**src/rtl/hs_rr_arbiter.sv**
```systemverilog
// Round-robin N:1 valid/ready arbiter with a single registered output slot.
// Optional burst mode (define HS_ARB_BURST_EN) keeps a requester granted for up to BURST_LEN beats.
`timescale 1ns/1ps
module hs_rr_arbiter #(
    parameter int DW        = 8,
    parameter int NREQ      = 4,
    parameter int BURST_LEN = 4
) (
    input  logic                      clk,
    input  logic                      rst_n,
    input  logic [NREQ-1:0]           valid_pre_i,
    input  logic [NREQ*DW-1:0]        data_pre_i,
    output logic [NREQ-1:0]           ready_pre_o,
    output logic                      valid_post_o,
    output logic [DW-1:0]             data_post_o,
    output logic [$clog2(NREQ)-1:0]   id_post_o,
    input  logic                      ready_post_i
);
    localparam int IW = $clog2(NREQ);

    logic            valid_reg;
    logic [DW-1:0]   data_reg;
    logic [IW-1:0]   id_reg;
    logic [IW-1:0]   ptr_reg;

    logic            load;
    logic            accept;
    logic [NREQ-1:0] above;
    logic [NREQ-1:0] masked;
    logic [NREQ-1:0] rr_grant;
    logic [NREQ-1:0] grant;
    logic [IW-1:0]   grant_id;
    logic [DW-1:0]   grant_data;

    // Requesters strictly above the last winner get first pick; otherwise wrap to the lowest index.
    for (genvar gi = 0; gi < NREQ; gi++) begin : g_above
        assign above[gi] = (IW'(gi) > ptr_reg);
    end

    assign masked   = valid_pre_i & above;
    assign rr_grant = (|masked) ? (masked & (~masked + NREQ'(1)))
                                : (valid_pre_i & (~valid_pre_i + NREQ'(1)));

`ifdef HS_ARB_BURST_EN
    logic [3:0] burst_cnt_reg;
    logic       hold;

    assign hold  = (burst_cnt_reg != 4'd0) && (burst_cnt_reg < 4'(BURST_LEN)) && valid_pre_i[ptr_reg];
    assign grant = hold ? (NREQ'(1) << ptr_reg) : rr_grant;

    always_ff @(posedge clk or negedge rst_n) begin
        if (!rst_n) begin
            burst_cnt_reg <= 4'd0;
        end else if (accept) begin
            if (grant_id == ptr_reg && burst_cnt_reg < 4'(BURST_LEN))
                burst_cnt_reg <= burst_cnt_reg + 4'd1;
            else
                burst_cnt_reg <= 4'd1;
        end
    end
`else
    assign grant = rr_grant;
`endif

    // grant is one-hot or zero, so OR-ing the selected lanes is a clean mux.
    always_comb begin
        grant_id   = '0;
        grant_data = '0;
        for (int k = 0; k < NREQ; k++) begin
            if (grant[k]) begin
                grant_id   = grant_id | IW'(k);
                grant_data = grant_data | data_pre_i[k*DW +: DW];
            end
        end
    end

    assign load        = !valid_reg || ready_post_i;
    assign ready_pre_o = load ? grant : '0;
    assign accept      = |ready_pre_o;

    always_ff @(posedge clk or negedge rst_n) begin
        if (!rst_n) begin
            valid_reg <= 1'b0;
            data_reg  <= '0;
            id_reg    <= '0;
            ptr_reg   <= IW'(NREQ - 1);
        end else if (accept) begin
            valid_reg <= 1'b1;
            data_reg  <= grant_data;
            id_reg    <= grant_id;
            ptr_reg   <= grant_id;
        end else if (ready_post_i) begin
            valid_reg <= 1'b0;
        end
    end

    assign valid_post_o = valid_reg;
    assign data_post_o  = data_reg;
    assign id_post_o    = id_reg;

endmodule

```
**config.mk**
```make
export PLATFORM = asap7
export DESIGN_NAME = hs_rr_arbiter
export DESIGN_NICKNAME = d
export VERILOG_FILES = /design/src/rtl/hs_rr_arbiter.sv
export SDC_FILE = /design/constraint.sdc
export NUM_CORES = 1
export LEC_CHECK = 0
export BUFFER_PORTS_ARGS = -buffer_cell BUFx2_ASAP7_75t_R
export CORE_MARGIN = 1
export CORE_UTILIZATION = 35
export CORNER = TC
export DETAILED_ROUTE_END_ITERATION = 7
export PLACE_DENSITY_LB_ADDON = 0.1
export REMOVE_ABC_BUFFERS = 1
export SYNTH_ARGS = -nofsm -noshare
export SYNTH_HDL_FRONTEND = slang
export SYNTH_SLANG_ARGS = --single-unit
```
**constraint.sdc**
```tcl
# times in ps, capacitances in fF
create_clock -name clk -period 430 [get_ports clk]
set_input_delay 86 -clock clk [delete_from_list [all_inputs] [get_ports clk]]
set_output_delay 86 -clock clk [all_outputs]
set_load 10 [all_outputs]
```
==> metrics.txt, run 1 <==
# TYPE chip_impl_metric gauge
chip_impl_info{name="run_status",value="finished, final reports clean"} 1
chip_impl_info{name="postSynth.topFlopCell",value="DFFASRHQNx1"} 1
chip_impl_metric{name="number_of_hold_repair_buffers_added_at_the_cts_stage",unit=""} 0
chip_impl_metric{name="power.combinational.fraction",unit="%"} 54.1
chip_impl_metric{name="fin_hold_ws",unit="ps"} 44.3
chip_impl_metric{name="worst-endpoint-required",unit="ps"} 344
chip_impl_metric{name="finalCriticalPeriod",unit="ps"} 378
chip_impl_metric{name="post-cts-setup-buffers",unit=""} 0
chip_impl_metric{name="postRouteWirelength",unit="microns"} 334
chip_impl_info{name="worst_setup_path_end_kind",value="primary output"} 1
chip_impl_info{name="mostFrequentLayoutCells",value="BUFx2 (57), INVx1 (38), DFFASRHQNx1 (13), TIEHIx1 (13)"} 1
chip_impl_metric{name="final_cell_count_no_fill",unit=""} 223
chip_impl_info{name="cpLargestDelayFamily",value="flip-flops"} 1
chip_impl_metric{name="num_antenna_cells",unit=""} 0
chip_impl_metric{name="route.antenna.remaining_nets",unit=""} 0
chip_impl_metric{name="postSynthAreaPerCell",unit="sq um"} 0.123
chip_impl_metric{name="placed_cells_incl_taps",unit=""} 219
chip_impl_metric{name="total_leakage_power",unit="nW"} 12.1
chip_impl_metric{name="cap_violations",unit=""} 0
chip_impl_metric{name="p_per_area",unit="nW/um^2"} 8090
chip_impl_metric{name="dp.final_hpwl",unit="microns"} 272
chip_impl_metric{name="yosysUniqueCellTypes",unit=""} 19
chip_impl_metric{name="hold_viol_final",unit=""} 0
chip_impl_metric{name="grt-ovfl-total",unit=""} 0
chip_impl_metric{name="arrival",unit="ps"} 292
chip_impl_metric{name="final.period_utilization",unit="%"} 87.8
chip_impl_metric{name="max_slew_margin",unit="%"} 39.3
chip_impl_metric{name="grt_start_max_net_pins",unit=""} 17
chip_impl_metric{name="fin_nets",unit=""} 217
chip_impl_info{name="path_cells",value="INVx2, AO21x1, AO21x1, NOR2x1, BUFx2"} 1
chip_impl_metric{name="sw_share",unit="%"} 48.7
chip_impl_metric{name="ys_async_sr_fraction",unit="%"} 100
chip_impl_metric{name="place_congestion",unit=""} 0.482
chip_impl_metric{name="skew",unit="ps"} 3.03
chip_impl_info{name="grt_setup_unrepaired",value="false"} 1
chip_impl_metric{name="clk_pin_slew_worst_paths",unit="ps"} 25
chip_impl_metric{name="die-width",unit="microns"} 8.34
chip_impl_metric{name="dr.pass1.iters",unit=""} 2
chip_impl_metric{name="power.sequential.fraction",unit="%"} 32.5
chip_impl_info{name="regToRegStartpoint",value="ptr_reg[1]"} 1
chip_impl_metric{name="power.switching",unit="mW"} 0.0765
chip_impl_metric{name="die-area",unit="sq um"} 69.5
chip_impl_metric{name="starting_density",unit="%"} 36.1
chip_impl_metric{name="fp-row-count",unit=""} 23
chip_impl_info{name="ctsRootBufferMaster",value="BUFx2"} 1
chip_impl_metric{name="syn2layout_area_growth",unit="%"} 38.1
chip_impl_metric{name="slowest_delay",unit="ps"} 92
chip_impl_info{name="tritoncts",value="built"} 1
chip_impl_info{name="worstSetupPathType",value="flop to primary output"} 1
chip_impl_metric{name="internal_power",unit="mW"} 0.0805
chip_impl_metric{name="post-route-drc-count",unit=""} 0
chip_impl_metric{name="cp.buffers_inverters",unit=""} 2
chip_impl_metric{name="buffers_on_ports",unit=""} 53
chip_impl_metric{name="cts_buffers",unit=""} 3
chip_impl_metric{name="htree_levels",unit=""} 1
chip_impl_metric{name="report.final.slew_viol_count",unit=""} 0
chip_impl_metric{name="die_height",unit="microns"} 8.34
chip_impl_metric{name="insertion_delay",unit="ps"} 41
chip_impl_metric{name="global_route.usage.total",unit="%"} 6.02
chip_impl_metric{name="number_of_flip_flops_in_the_largest_register",unit=""} 8
chip_impl_metric{name="route.detailed.wl_per_inst",unit="microns"} 1.50
chip_impl_info{name="setup.worst_path.start_class",value="flop"} 1
chip_impl_metric{name="synth-seq-area-share",unit="%"} 35.1
chip_impl_metric{name="share_of_cells_above_drive_strength_1",unit="%"} 40.1
chip_impl_metric{name="clock.fmax",unit="MHz"} 2650
chip_impl_metric{name="yosys_warnings",unit=""} 1
chip_impl_metric{name="clock_sinks",unit=""} 13
chip_impl_metric{name="synthesis.instances",unit=""} 114
chip_impl_metric{name="pwr-share-clk",unit="%"} 13.4
chip_impl_info{name="timing.rr.end",value="data_post_o[4]"} 1
chip_impl_metric{name="tightest_slew",unit="ps"} 194
chip_impl_metric{name="core",unit="sq um"} 38.9
chip_impl_info{name="timing.critical_path.slowest_stage_cell",value="DFFASRHQNx1"} 1
chip_impl_metric{name="fillerInstances",unit=""} 230
chip_impl_metric{name="floorplan.io_pins",unit=""} 54
chip_impl_metric{name="syn-cell-area",unit="sq um"} 14.1
chip_impl_metric{name="crit_path_max_fanout",unit=""} 10
chip_impl_metric{name="via_per_inst",unit=""} 5.64
chip_impl_metric{name="finalSetupViolations",unit=""} 0
chip_impl_metric{name="ff2ff_setup_slack",unit="ps"} 148
chip_impl_metric{name="global_route_wire_length_before_repair",unit="microns"} 521
chip_impl_metric{name="cts-resized-gates",unit=""} 0
chip_impl_metric{name="first_global_vias",unit=""} 1269
chip_impl_info{name="hold_path.class",value="input port to async pin"} 1
chip_impl_metric{name="ir_worst_vdd",unit="V"} 0.00188
chip_impl_metric{name="setup-tns-final",unit="ps"} 0
chip_impl_metric{name="cts_max_path_buffers",unit=""} 2
chip_impl_metric{name="dr_total_vias",unit=""} 1257
chip_impl_info{name="most_common_cell_after_layout_fill_and_taps_aside",value="BUFx2"} 1
chip_impl_metric{name="drt_iter0_drc",unit=""} 18
chip_impl_metric{name="ff2ff_path_depth",unit=""} 5
chip_impl_info{name="critical_path.most_common_cell",value="AO21x1"} 1
chip_impl_metric{name="synth_seq_cells",unit=""} 13
==> metal layers <==
| metal | global-route usage, % | share of wire, % | routed length [microns] |
|---|---|---|---|
| M2 | 12.6 | 37 | 123 |
| M7 | 0 | 0 | 0 |
| M4 | 2.60 | 13 | 42 |
| M3 | 11.3 | 43 | 143 |
| M5 | 3.18 | 6.9 | 23 |
| M6 | 0 | 0 | 0 |
==> power groups by stage <==
stage / Sequential, mW / Clock (mW) / Combinational [mW]
detailed placement: 0.0520 / 0 / 0.0855
CTS: 0.0510 / 0.0215 / 0.0856
global placement: 0.0518 / 0 / 0.0852
global route: 0.0516 / 0.0225 / 0.0885
finish: 0.0510 / 0.0210 / 0.0849
floorplan: 0.0508 / 0 / 0.0655
==> cell usage after synthesis (all sizes together) (2+ instances only) <==
cell	n	share of area, %
NAND2	2	1.2
INV	39	12
NOR2	6	3.7
AO221	2	2.3
OR2	2	1.2
BUF	6	4.8
OA222	8	10
DFFASRHQN	13	35
AO21	9	5.6
AOI22	8	8.3
OAI21	6	5.0
AOI21	9	7.5
==> how the worst max path moves through the flow <==
stage / startpoint / end / cells past startpoint
after global routing: ptr_reg[0] / ready_pre_o[1] / 5
after floorplan: ptr_reg[0] / ready_pre_o[1] / 4
after detailed placement: valid_pre_i[2] / ready_pre_o[1] / 6
after CTS: ptr_reg[0] / ready_pre_o[1] / 5
final: ptr_reg[1] / ready_pre_o[2] / 5
after global placement: valid_pre_i[2] / ready_pre_o[1] / 6
==> cell families (layout without fill, tap and decap cells) <==
group | count (synthesis) | after routing | share of synthesized area [%]
buffers and inverters | 45 | 96 | 17.0
AOI/OAI and AO/OA | 44 | 44 | 40.8
and+or+nand+nor | 11 | 11 | 6.85
other | 1 | 13 | 0.311
DFF | 13 | 13 | 35.1
==> through the flow <==
step	utilization [%]	setup WS (ps)	cell area [sq um]	power [mW]
global route	49.9	41.4	19.4	0.163
detailed placement	49.1	86.6	19.1	0.137
global placement	49.1	87.1	19.1	0.137
finish	49.9	52.3	19.4	0.157
floorplan	-	116	13.9	0.116
CTS	49.9	51.4	19.4	0.158
==> cell type report <==
class                      instances  area [sq um]  area share, %
tap                               46          1.34           6.91
inverter                          39          1.72           8.87
sequential                        13          4.93           25.4
timing repair buffer              53          3.86           19.9
clock buffer                       4         0.292           1.50
multi-input combinational         55          6.69           34.5
tie                               13         0.569           2.93
No activity file was read; power rests on OpenSTA's default activity.
==> run 2, diff against run 1 <==
--- a/config.mk
+++ b/config.mk
@@ -10,7 +10,6 @@
 export CORE_UTILIZATION = 35
 export CORNER = TC
 export DETAILED_ROUTE_END_ITERATION = 7
-export PLACE_DENSITY_LB_ADDON = 0.1
 export REMOVE_ABC_BUFFERS = 1
 export SYNTH_ARGS = -nofsm -noshare
 export SYNTH_HDL_FRONTEND = slang
==> run 2 against run 1 <==
  * Count of clock-buffer cells in the layout unchanged
  * Hold slack worse by 0.30 ps
  * Clock skew decreased by 0.65 ps
  * Clock power hardly changed
  * Sequential power hardly changed
  * Cell count did not move
  * Setup slack worse by 1.2 ps
  * Largest cell class unchanged
  * Largest power group unchanged
==> metrics.txt, run 2 (synthesis results as in run 1) <==
# TYPE chip_impl_metric gauge
chip_impl_metric{name="final.period_utilization",unit="%"} 88.1
chip_impl_metric{name="number_of_hold_repair_buffers_added_at_the_cts_stage",unit=""} 0
chip_impl_metric{name="clock.fmax",unit="MHz"} 2640
chip_impl_metric{name="cp.buffers_inverters",unit=""} 1
chip_impl_info{name="worstSetupPathType",value="flop to primary output"} 1
chip_impl_info{name="run_status",value="finished, final reports clean"} 1
chip_impl_metric{name="globalRoutem4Util",unit="%"} 1.81
chip_impl_metric{name="cap_violations",unit=""} 0
chip_impl_metric{name="fin_area",unit="sq um"} 19.4
chip_impl_metric{name="utilization",unit="%"} 49.9
chip_impl_metric{name="fin_nets",unit=""} 217
chip_impl_metric{name="dr_total_vias",unit=""} 1242
chip_impl_info{name="timing.critical_path.slowest_stage_cell",value="DFFASRHQNx1"} 1
chip_impl_metric{name="place_congestion",unit=""} 0.475
chip_impl_metric{name="worst-endpoint-required",unit="ps"} 344
chip_impl_metric{name="route.detailed.wl_per_inst",unit="microns"} 1.47
chip_impl_metric{name="multi_input_comb_area",unit="sq um"} 6.69
chip_impl_metric{name="fp-row-count",unit=""} 23
chip_impl_metric{name="die-area",unit="sq um"} 69.5
chip_impl_info{name="grt_setup_unrepaired",value="false"} 1
chip_impl_metric{name="detailed_place.area",unit="sq um"} 19.1
chip_impl_info{name="hold_path.class",value="input port to async pin"} 1
chip_impl_metric{name="num_antenna_cells",unit=""} 0
chip_impl_metric{name="dr.pass1.iters",unit=""} 2
chip_impl_metric{name="global_route.usage.total",unit="%"} 5.95
chip_impl_metric{name="final_cell_count_no_fill",unit=""} 223
chip_impl_info{name="ctsRootBufferMaster",value="BUFx2"} 1
chip_impl_metric{name="postLayoutSetupSlackWorst",unit="ps"} 51.1
chip_impl_metric{name="finalSetupViolations",unit=""} 0
chip_impl_metric{name="globalRoutem2Util",unit="%"} 12.0
chip_impl_metric{name="grt_start_max_net_pins",unit=""} 17
chip_impl_metric{name="skew",unit="ps"} 2.37
chip_impl_metric{name="post-route-drc-count",unit=""} 0
chip_impl_metric{name="p_per_area",unit="nW/um^2"} 8110
chip_impl_metric{name="setup-tns-final",unit="ps"} 0
chip_impl_metric{name="die_height",unit="microns"} 8.34
chip_impl_metric{name="route.antenna.remaining_nets",unit=""} 0
chip_impl_metric{name="report.final.slew_viol_count",unit=""} 0
chip_impl_metric{name="cts_max_path_buffers",unit=""} 2
chip_impl_metric{name="cts-resized-gates",unit=""} 0
chip_impl_info{name="mostFrequentLayoutCells",value="BUFx2 (57), INVx1 (38), DFFASRHQNx1 (13), TIEHIx1 (13)"} 1
chip_impl_info{name="cpLargestDelayFamily",value="compound AO/OA/AOI/OAI gates"} 1
chip_impl_metric{name="ff_latch_area",unit="sq um"} 4.93
chip_impl_metric{name="total_leakage_power",unit="nW"} 12.1
chip_impl_metric{name="first_global_vias",unit=""} 1241
chip_impl_metric{name="via_per_inst",unit=""} 5.57
chip_impl_metric{name="fin_hold_ws",unit="ps"} 44.0
chip_impl_metric{name="cts_buffers",unit=""} 3
chip_impl_metric{name="tightest_slew",unit="ps"} 197
chip_impl_metric{name="share_of_cells_above_drive_strength_1",unit="%"} 40.1
chip_impl_metric{name="number_of_flip_flops_in_the_largest_register",unit=""} 8
chip_impl_metric{name="postRouteWirelength",unit="microns"} 327
chip_impl_metric{name="die-width",unit="microns"} 8.34
chip_impl_info{name="most_common_cell_after_layout_fill_and_taps_aside",value="BUFx2"} 1
chip_impl_metric{name="grt-ovfl-total",unit=""} 0
chip_impl_metric{name="htree_levels",unit=""} 1
chip_impl_metric{name="clk_pin_slew_worst_paths",unit="ps"} 25
chip_impl_metric{name="ir_worst_vdd",unit="V"} 0.00193
chip_impl_metric{name="finalPower",unit="mW"} 0.157
chip_impl_metric{name="hold_viol_final",unit=""} 0
chip_impl_metric{name="slowest_delay",unit="ps"} 91
chip_impl_metric{name="max_slew_margin",unit="%"} 38.4
chip_impl_metric{name="post-cts-setup-buffers",unit=""} 0
chip_impl_info{name="setup.worst_path.start_class",value="flop"} 1
chip_impl_metric{name="global_route_wire_length_before_repair",unit="microns"} 521
chip_impl_metric{name="arrival",unit="ps"} 293
chip_impl_info{name="tritoncts",value="built"} 1
chip_impl_metric{name="core",unit="sq um"} 38.9
chip_impl_metric{name="floorplan.io_pins",unit=""} 54
chip_impl_metric{name="ff2ff_setup_slack",unit="ps"} 150
chip_impl_metric{name="finalCriticalPeriod",unit="ps"} 379
chip_impl_metric{name="placed_cells_incl_taps",unit=""} 219
chip_impl_metric{name="drt_iter0_drc",unit=""} 9
chip_impl_metric{name="clock_sinks",unit=""} 13
chip_impl_info{name="path_cells",value="AO21x1, AO21x1, AO21x1, NOR2x1, BUFx2"} 1
chip_impl_metric{name="insertion_delay",unit="ps"} 41
chip_impl_metric{name="pre_cts_slack",unit="ps"} 84.5
chip_impl_metric{name="dp.final_hpwl",unit="microns"} 272
chip_impl_info{name="worst_setup_path_end_kind",value="primary output"} 1
chip_impl_metric{name="fillerInstances",unit=""} 237
chip_impl_info{name="critical_path.most_common_cell",value="AO21x1"} 1
chip_impl_info{name="busiest_layer",value="M2"} 1
chip_impl_metric{name="crit_path_max_fanout",unit=""} 10
chip_impl_metric{name="syn2layout_area_growth",unit="%"} 38.1
chip_impl_metric{name="starting_density",unit="%"} 36.1
chip_impl_metric{name="buffers_on_ports",unit=""} 53
chip_impl_metric{name="grtUsagem3",unit="%"} 11.8
==> run 2: cell counts in the layout (fill, tap and decap cells not counted) <==
No cell type changed its count.
==> run 2: worst paths after layout <==
check	start	endpoint	depth (start not counted)
hold / removal	rst_n	data_post_o[2]	1
setup reg to reg	ptr_reg[1]	data_post_o[6]	5
max in group asynchronous	rst_n	ptr_reg[0]	1
min in group clk	data_post_o[5]	data_post_o[5]	1
setup / recovery	ptr_reg[0]	ready_pre_o[1]	5
hold reg to reg	data_post_o[5]	data_post_o[5]	1
==> run 2: final cells by class <==
class | instances | share of cell area [%]
flip-flops and latches | 13 | 25.4
clock buffers | 4 | 1.50
multi-input cells | 55 | 34.5
inverters | 39 | 8.87
tie cells | 13 | 2.93
repair buffers | 53 | 19.9
well taps | 46 | 6.91
==> run 2: metal layers <==
layer	part of all wire, %	wire [microns]	vias up
M1	-	-	491
M5	9.5	31	0
M7	0	0	-
M4	8.3	27	34
M6	0	0	0
M3	48	158	68
M2	33	109	649
==> run 2: report_power, final <==
part | switching [mW] | leakage [nW] | internal, mW | total (mW)
Sequential | 0.00894 | 2.34 | 0.0420 | 0.0510
Clock | 0.0117 | 0.273 | 0.00945 | 0.0212
Combinational | 0.0562 | 9.45 | 0.0290 | 0.0852
Total | 0.0769 | 12.1 | 0.0805 | 0.157
==> run 2: worst register-to-register path: stages (launching register included) <==
cell and delay [ps]:
DFFASRHQNx1 91, INVx2 27, AO21x1 31, AOI221x1 64
AOI21x1 27, AOI22x1 20
==> run 3, diff against run 2 <==
--- a/config.mk
+++ b/config.mk
@@ -5,6 +5,7 @@
 export SDC_FILE = /design/constraint.sdc
 export NUM_CORES = 1
 export LEC_CHECK = 0
+export ABC_AREA = 1
 export BUFFER_PORTS_ARGS = -buffer_cell BUFx2_ASAP7_75t_R
 export CORE_MARGIN = 1
 export CORE_UTILIZATION = 35
==> constraint.sdc (replaced) <==
# times in ps, capacitances in fF
create_clock -name clk -period 370 [get_ports clk]
set_input_delay 74 -clock clk [delete_from_list [all_inputs] [get_ports clk]]
set_output_delay 74 -clock clk [all_outputs]
set_load 5 [all_outputs]
==> run 3 against run 2 <==
  * Clock power grew 18%
  * Global-route usage rose by 0.32 points
  * Critical path depth increased by 2
  * First-iteration DRC count grew 100%
  * Clock skew increased by 0.33 ps
  * Largest power group unchanged
==> metrics.txt, run 3 <==
# TYPE chip_impl_metric gauge
chip_impl_metric{name="yosys_warnings",unit=""} 1
chip_impl_metric{name="ir_worst_vdd",unit="V"} 0.00242
chip_impl_info{name="hold_path.class",value="input port to async pin"} 1
chip_impl_info{name="grt_setup_unrepaired",value="false"} 1
chip_impl_metric{name="core",unit="sq um"} 43.4
chip_impl_info{name="timing.rr.end",value="data_post_o[5]"} 1
chip_impl_metric{name="starting_density",unit="%"} 36.8
chip_impl_metric{name="buffers_on_ports",unit=""} 53
chip_impl_metric{name="cap_violations",unit=""} 0
chip_impl_metric{name="report.final.slew_viol_count",unit=""} 0
chip_impl_metric{name="cts_buffers",unit=""} 3
chip_impl_metric{name="place_congestion",unit=""} 0.504
chip_impl_metric{name="tightest_slew",unit="ps"} 86.0
chip_impl_info{name="most_used_standard_cells_in_the_synthesized_netlist",value="INVx1 (48), NAND2x1 (19), OAI21x1 (16), OAI22x1 (16), DFFASRHQNx1 (13)"} 1
chip_impl_info{name="yosysMostFrequentCell",value="INVx1"} 1
chip_impl_metric{name="dr_total_vias",unit=""} 1308
chip_impl_metric{name="share_of_cells_above_drive_strength_1",unit="%"} 35.5
chip_impl_metric{name="wirelength_m2",unit="microns"} 131
chip_impl_info{name="cell_taking_the_most_area_after_synthesis",value="DFFASRHQNx1"} 1
chip_impl_info{name="ctsRootBufferMaster",value="BUFx2"} 1
chip_impl_metric{name="drt_iter0_drc",unit=""} 18
chip_impl_info{name="run_status",value="finished, final reports clean"} 1
chip_impl_metric{name="synth_seq_cells",unit=""} 13
chip_impl_metric{name="global_route.usage.total",unit="%"} 6.27
chip_impl_metric{name="cts-resized-gates",unit=""} 0
chip_impl_metric{name="die-width",unit="microns"} 8.75
chip_impl_metric{name="worst-endpoint-required",unit="ps"} 296
chip_impl_metric{name="first_global_vias",unit=""} 1370
chip_impl_info{name="setup.worst_path.start_class",value="flop"} 1
chip_impl_metric{name="post-route-drc-count",unit=""} 0
chip_impl_metric{name="fin_nets",unit=""} 257
chip_impl_metric{name="synth-seq-area-share",unit="%"} 30.9
chip_impl_metric{name="route.detailed.wl_per_inst",unit="microns"} 1.37
chip_impl_metric{name="dp.final_hpwl",unit="microns"} 310
chip_impl_metric{name="htree_levels",unit=""} 1
chip_impl_metric{name="synth_top_cell_area_share",unit="%"} 30.9
chip_impl_metric{name="clock.fmax",unit="MHz"} 2950
chip_impl_info{name="ys_top_cells_by_area",value="DFFASRHQNx1 (31%), OAI22x1 (15%), INVx1 (13%)"} 1
chip_impl_metric{name="power.sequential.fraction",unit="%"} 22.9
chip_impl_info{name="tritoncts",value="built"} 1
chip_impl_info{name="worst_setup_path_end_kind",value="primary output"} 1
chip_impl_metric{name="insertion_delay",unit="ps"} 42
chip_impl_metric{name="skew",unit="ps"} 2.71
chip_impl_metric{name="clock_sinks",unit=""} 13
chip_impl_info{name="regToRegStartpoint",value="ptr_reg[0]"} 1
chip_impl_metric{name="num_antenna_cells",unit=""} 0
chip_impl_metric{name="m3RoutedLength",unit="microns"} 165
chip_impl_metric{name="p_per_area",unit="nW/um^2"} 15600
chip_impl_metric{name="hold_viol_final",unit=""} 0
chip_impl_metric{name="finalSetupViolations",unit=""} 0
chip_impl_metric{name="ff2ff_setup_slack",unit="ps"} 54
chip_impl_metric{name="wl_m4",unit="microns"} 37
chip_impl_metric{name="number_of_flip_flops_in_the_largest_register",unit=""} 8
chip_impl_info{name="worstSetupPathType",value="flop to primary output"} 1
chip_impl_metric{name="power.combinational.fraction",unit="%"} 70.0
chip_impl_metric{name="fp-row-count",unit=""} 24
chip_impl_metric{name="total_leakage_power",unit="nW"} 15.1
chip_impl_metric{name="pwr-share-clk",unit="%"} 7.0
chip_impl_metric{name="postRouteWirelength",unit="microns"} 364
chip_impl_metric{name="max_slew_margin",unit="%"} 73.1
chip_impl_metric{name="setup-tns-final",unit="ps"} 0
chip_impl_metric{name="die_height",unit="microns"} 8.75
chip_impl_info{name="postSynth.topFlopCell",value="DFFASRHQNx1"} 1
chip_impl_metric{name="grt_start_max_net_pins",unit=""} 14
chip_impl_metric{name="arrival",unit="ps"} 265
chip_impl_metric{name="final_cell_count_no_fill",unit=""} 265
chip_impl_metric{name="syn2layout_area_growth",unit="%"} 43.0
chip_impl_metric{name="clk_pin_slew_worst_paths",unit="ps"} 25
chip_impl_metric{name="finalCriticalPeriod",unit="ps"} 339
chip_impl_metric{name="ff2ff_path_depth",unit=""} 9
chip_impl_metric{name="ys_async_sr_fraction",unit="%"} 100
chip_impl_info{name="mostFrequentLayoutCells",value="BUFx2 (57), INVx1 (48), NAND2x1 (19), OAI21x1 (16), OAI22x1 (16)"} 1
chip_impl_metric{name="internal_power",unit="mW"} 0.172
chip_impl_metric{name="dr.pass1.iters",unit=""} 2
chip_impl_metric{name="yosysUniqueCellTypes",unit=""} 20
chip_impl_metric{name="syn-cell-area",unit="sq um"} 16.0
chip_impl_metric{name="placed_cells_incl_taps",unit=""} 254
chip_impl_metric{name="crit_path_max_fanout",unit=""} 4
chip_impl_metric{name="final.period_utilization",unit="%"} 91.7
chip_impl_metric{name="synthesis.instances",unit=""} 140
chip_impl_metric{name="via_per_inst",unit=""} 4.94
chip_impl_metric{name="route.antenna.remaining_nets",unit=""} 0
chip_impl_metric{name="sw_share",unit="%"} 51.5
chip_impl_metric{name="postSynthAreaPerCell",unit="sq um"} 0.114
chip_impl_metric{name="floorplan.io_pins",unit=""} 54
chip_impl_metric{name="number_of_hold_repair_buffers_added_at_the_cts_stage",unit=""} 0
chip_impl_metric{name="global_route_wire_length_before_repair",unit="microns"} 613
chip_impl_metric{name="die-area",unit="sq um"} 76.6
chip_impl_metric{name="cts_max_path_buffers",unit=""} 2
chip_impl_metric{name="grt-ovfl-total",unit=""} 0
chip_impl_metric{name="power.switching",unit="mW"} 0.183
chip_impl_info{name="most_common_cell_after_layout_fill_and_taps_aside",value="BUFx2"} 1
## run 3: cell types whose count changed after synthesis, moves of 3 or more
cell and change:
AO21x1 -9, AOI21x1 -6, AOI22x1 -7, INVx1 +10
NAND2x1 +17, NAND2x2 +4, NOR2x1 +3, OA222x2 -8
OAI21x1 +10, OAI22x1 +16
## run 3: cell type report
type                            count  area, sq um
Tie cell                           13        0.569
Timing Repair Buffer               64         4.94
Clock buffer                        4        0.292
Sequential cell                    13         4.93
Fill cell                         265         20.6
Tap cell                           48         1.40
Inverter                           50         2.23
Multi-Input combinational cell     73         8.44
## run 3: timing repair
action,in CTS,in global routing
setup endpoints to repair,2,2
pin swaps,0,2
setup buffers,1,6
## run 3: logic make-up (layout without fill, tap and decap cells)
kind of cell           Yosys count  after routing  share of synthesized area, %
DFF                             13             13                          30.9
buffers and inverters           53            118                          15.9
other                            1             13                         0.274
and+or+nand+nor                 36             36                          22.0
AOI/OAI and AO/OA               37             37                          30.9
## run 3: per-stage QoR
step | instance area, sq um | hold WS [ps] | power [mW] | utilization, % | setup slack [ps]
floorplan | 16.2 | 47.3 | 0.262 | - | 48.0
global placement | 21.8 | 56.8 | 0.316 | 50.3 | 36.7
detailed placement | 21.8 | 57.2 | 0.319 | 50.3 | 30.3
CTS | 22.3 | 31.6 | 0.348 | 51.3 | 3.26
global route | 22.8 | 31.6 | 0.371 | 52.6 | 19.5
finish | 22.8 | 31.7 | 0.356 | 52.6 | 30.8
## run 3: power by group through the flow
| stage | combinational (mW) | clock [mW] | sequential [mW] |
|---|---|---|---|
| global route | 0.262 | 0.0267 | 0.0825 |
| global placement | 0.230 | 0 | 0.0866 |
| detailed placement | 0.232 | 0 | 0.0868 |
| finish | 0.249 | 0.0250 | 0.0816 |
| floorplan | 0.177 | 0 | 0.0851 |
| CTS | 0.241 | 0.0253 | 0.0819 |
## run 3: routing by layer
metal / vias up / part of all wire (%) / global-route usage (%)
M2: 638 / 36 / 12.9
M6: 0 / 0 / 0
M5: 0 / 8.5 / 3.48
M4: 30 / 10 / 2.20
M3: 77 / 45 / 12.2
M7: - / 0 / 0
M1: 563 / - / -
## run 3: critical path, stage by stage (launching register included)
cell	delay (ps)
DFFASRHQNx1	63
BUFx6f	25
OAI21x1	24
INVx2	19
OAI21x1	26
NAND2x2	15
NOR2x1	16
BUFx2	32
## run 3: worst max path at each step
stage	from	to	slack [ps]	cells past startpoint
2_1_floorplan	ptr_reg[1]	data_post_o[0]	48	8
3_3_place_gp	valid_pre_i[1]	data_post_o[0]	37	9
3_5_place_dp	valid_pre_i[1]	data_post_o[5]	30	9
4_1_cts	ptr_reg[0]	ready_pre_o[2]	3	6
5_1_grt	ptr_reg[1]	ready_pre_o[2]	19	7
6_report	ptr_reg[1]	ready_pre_o[2]	31	7
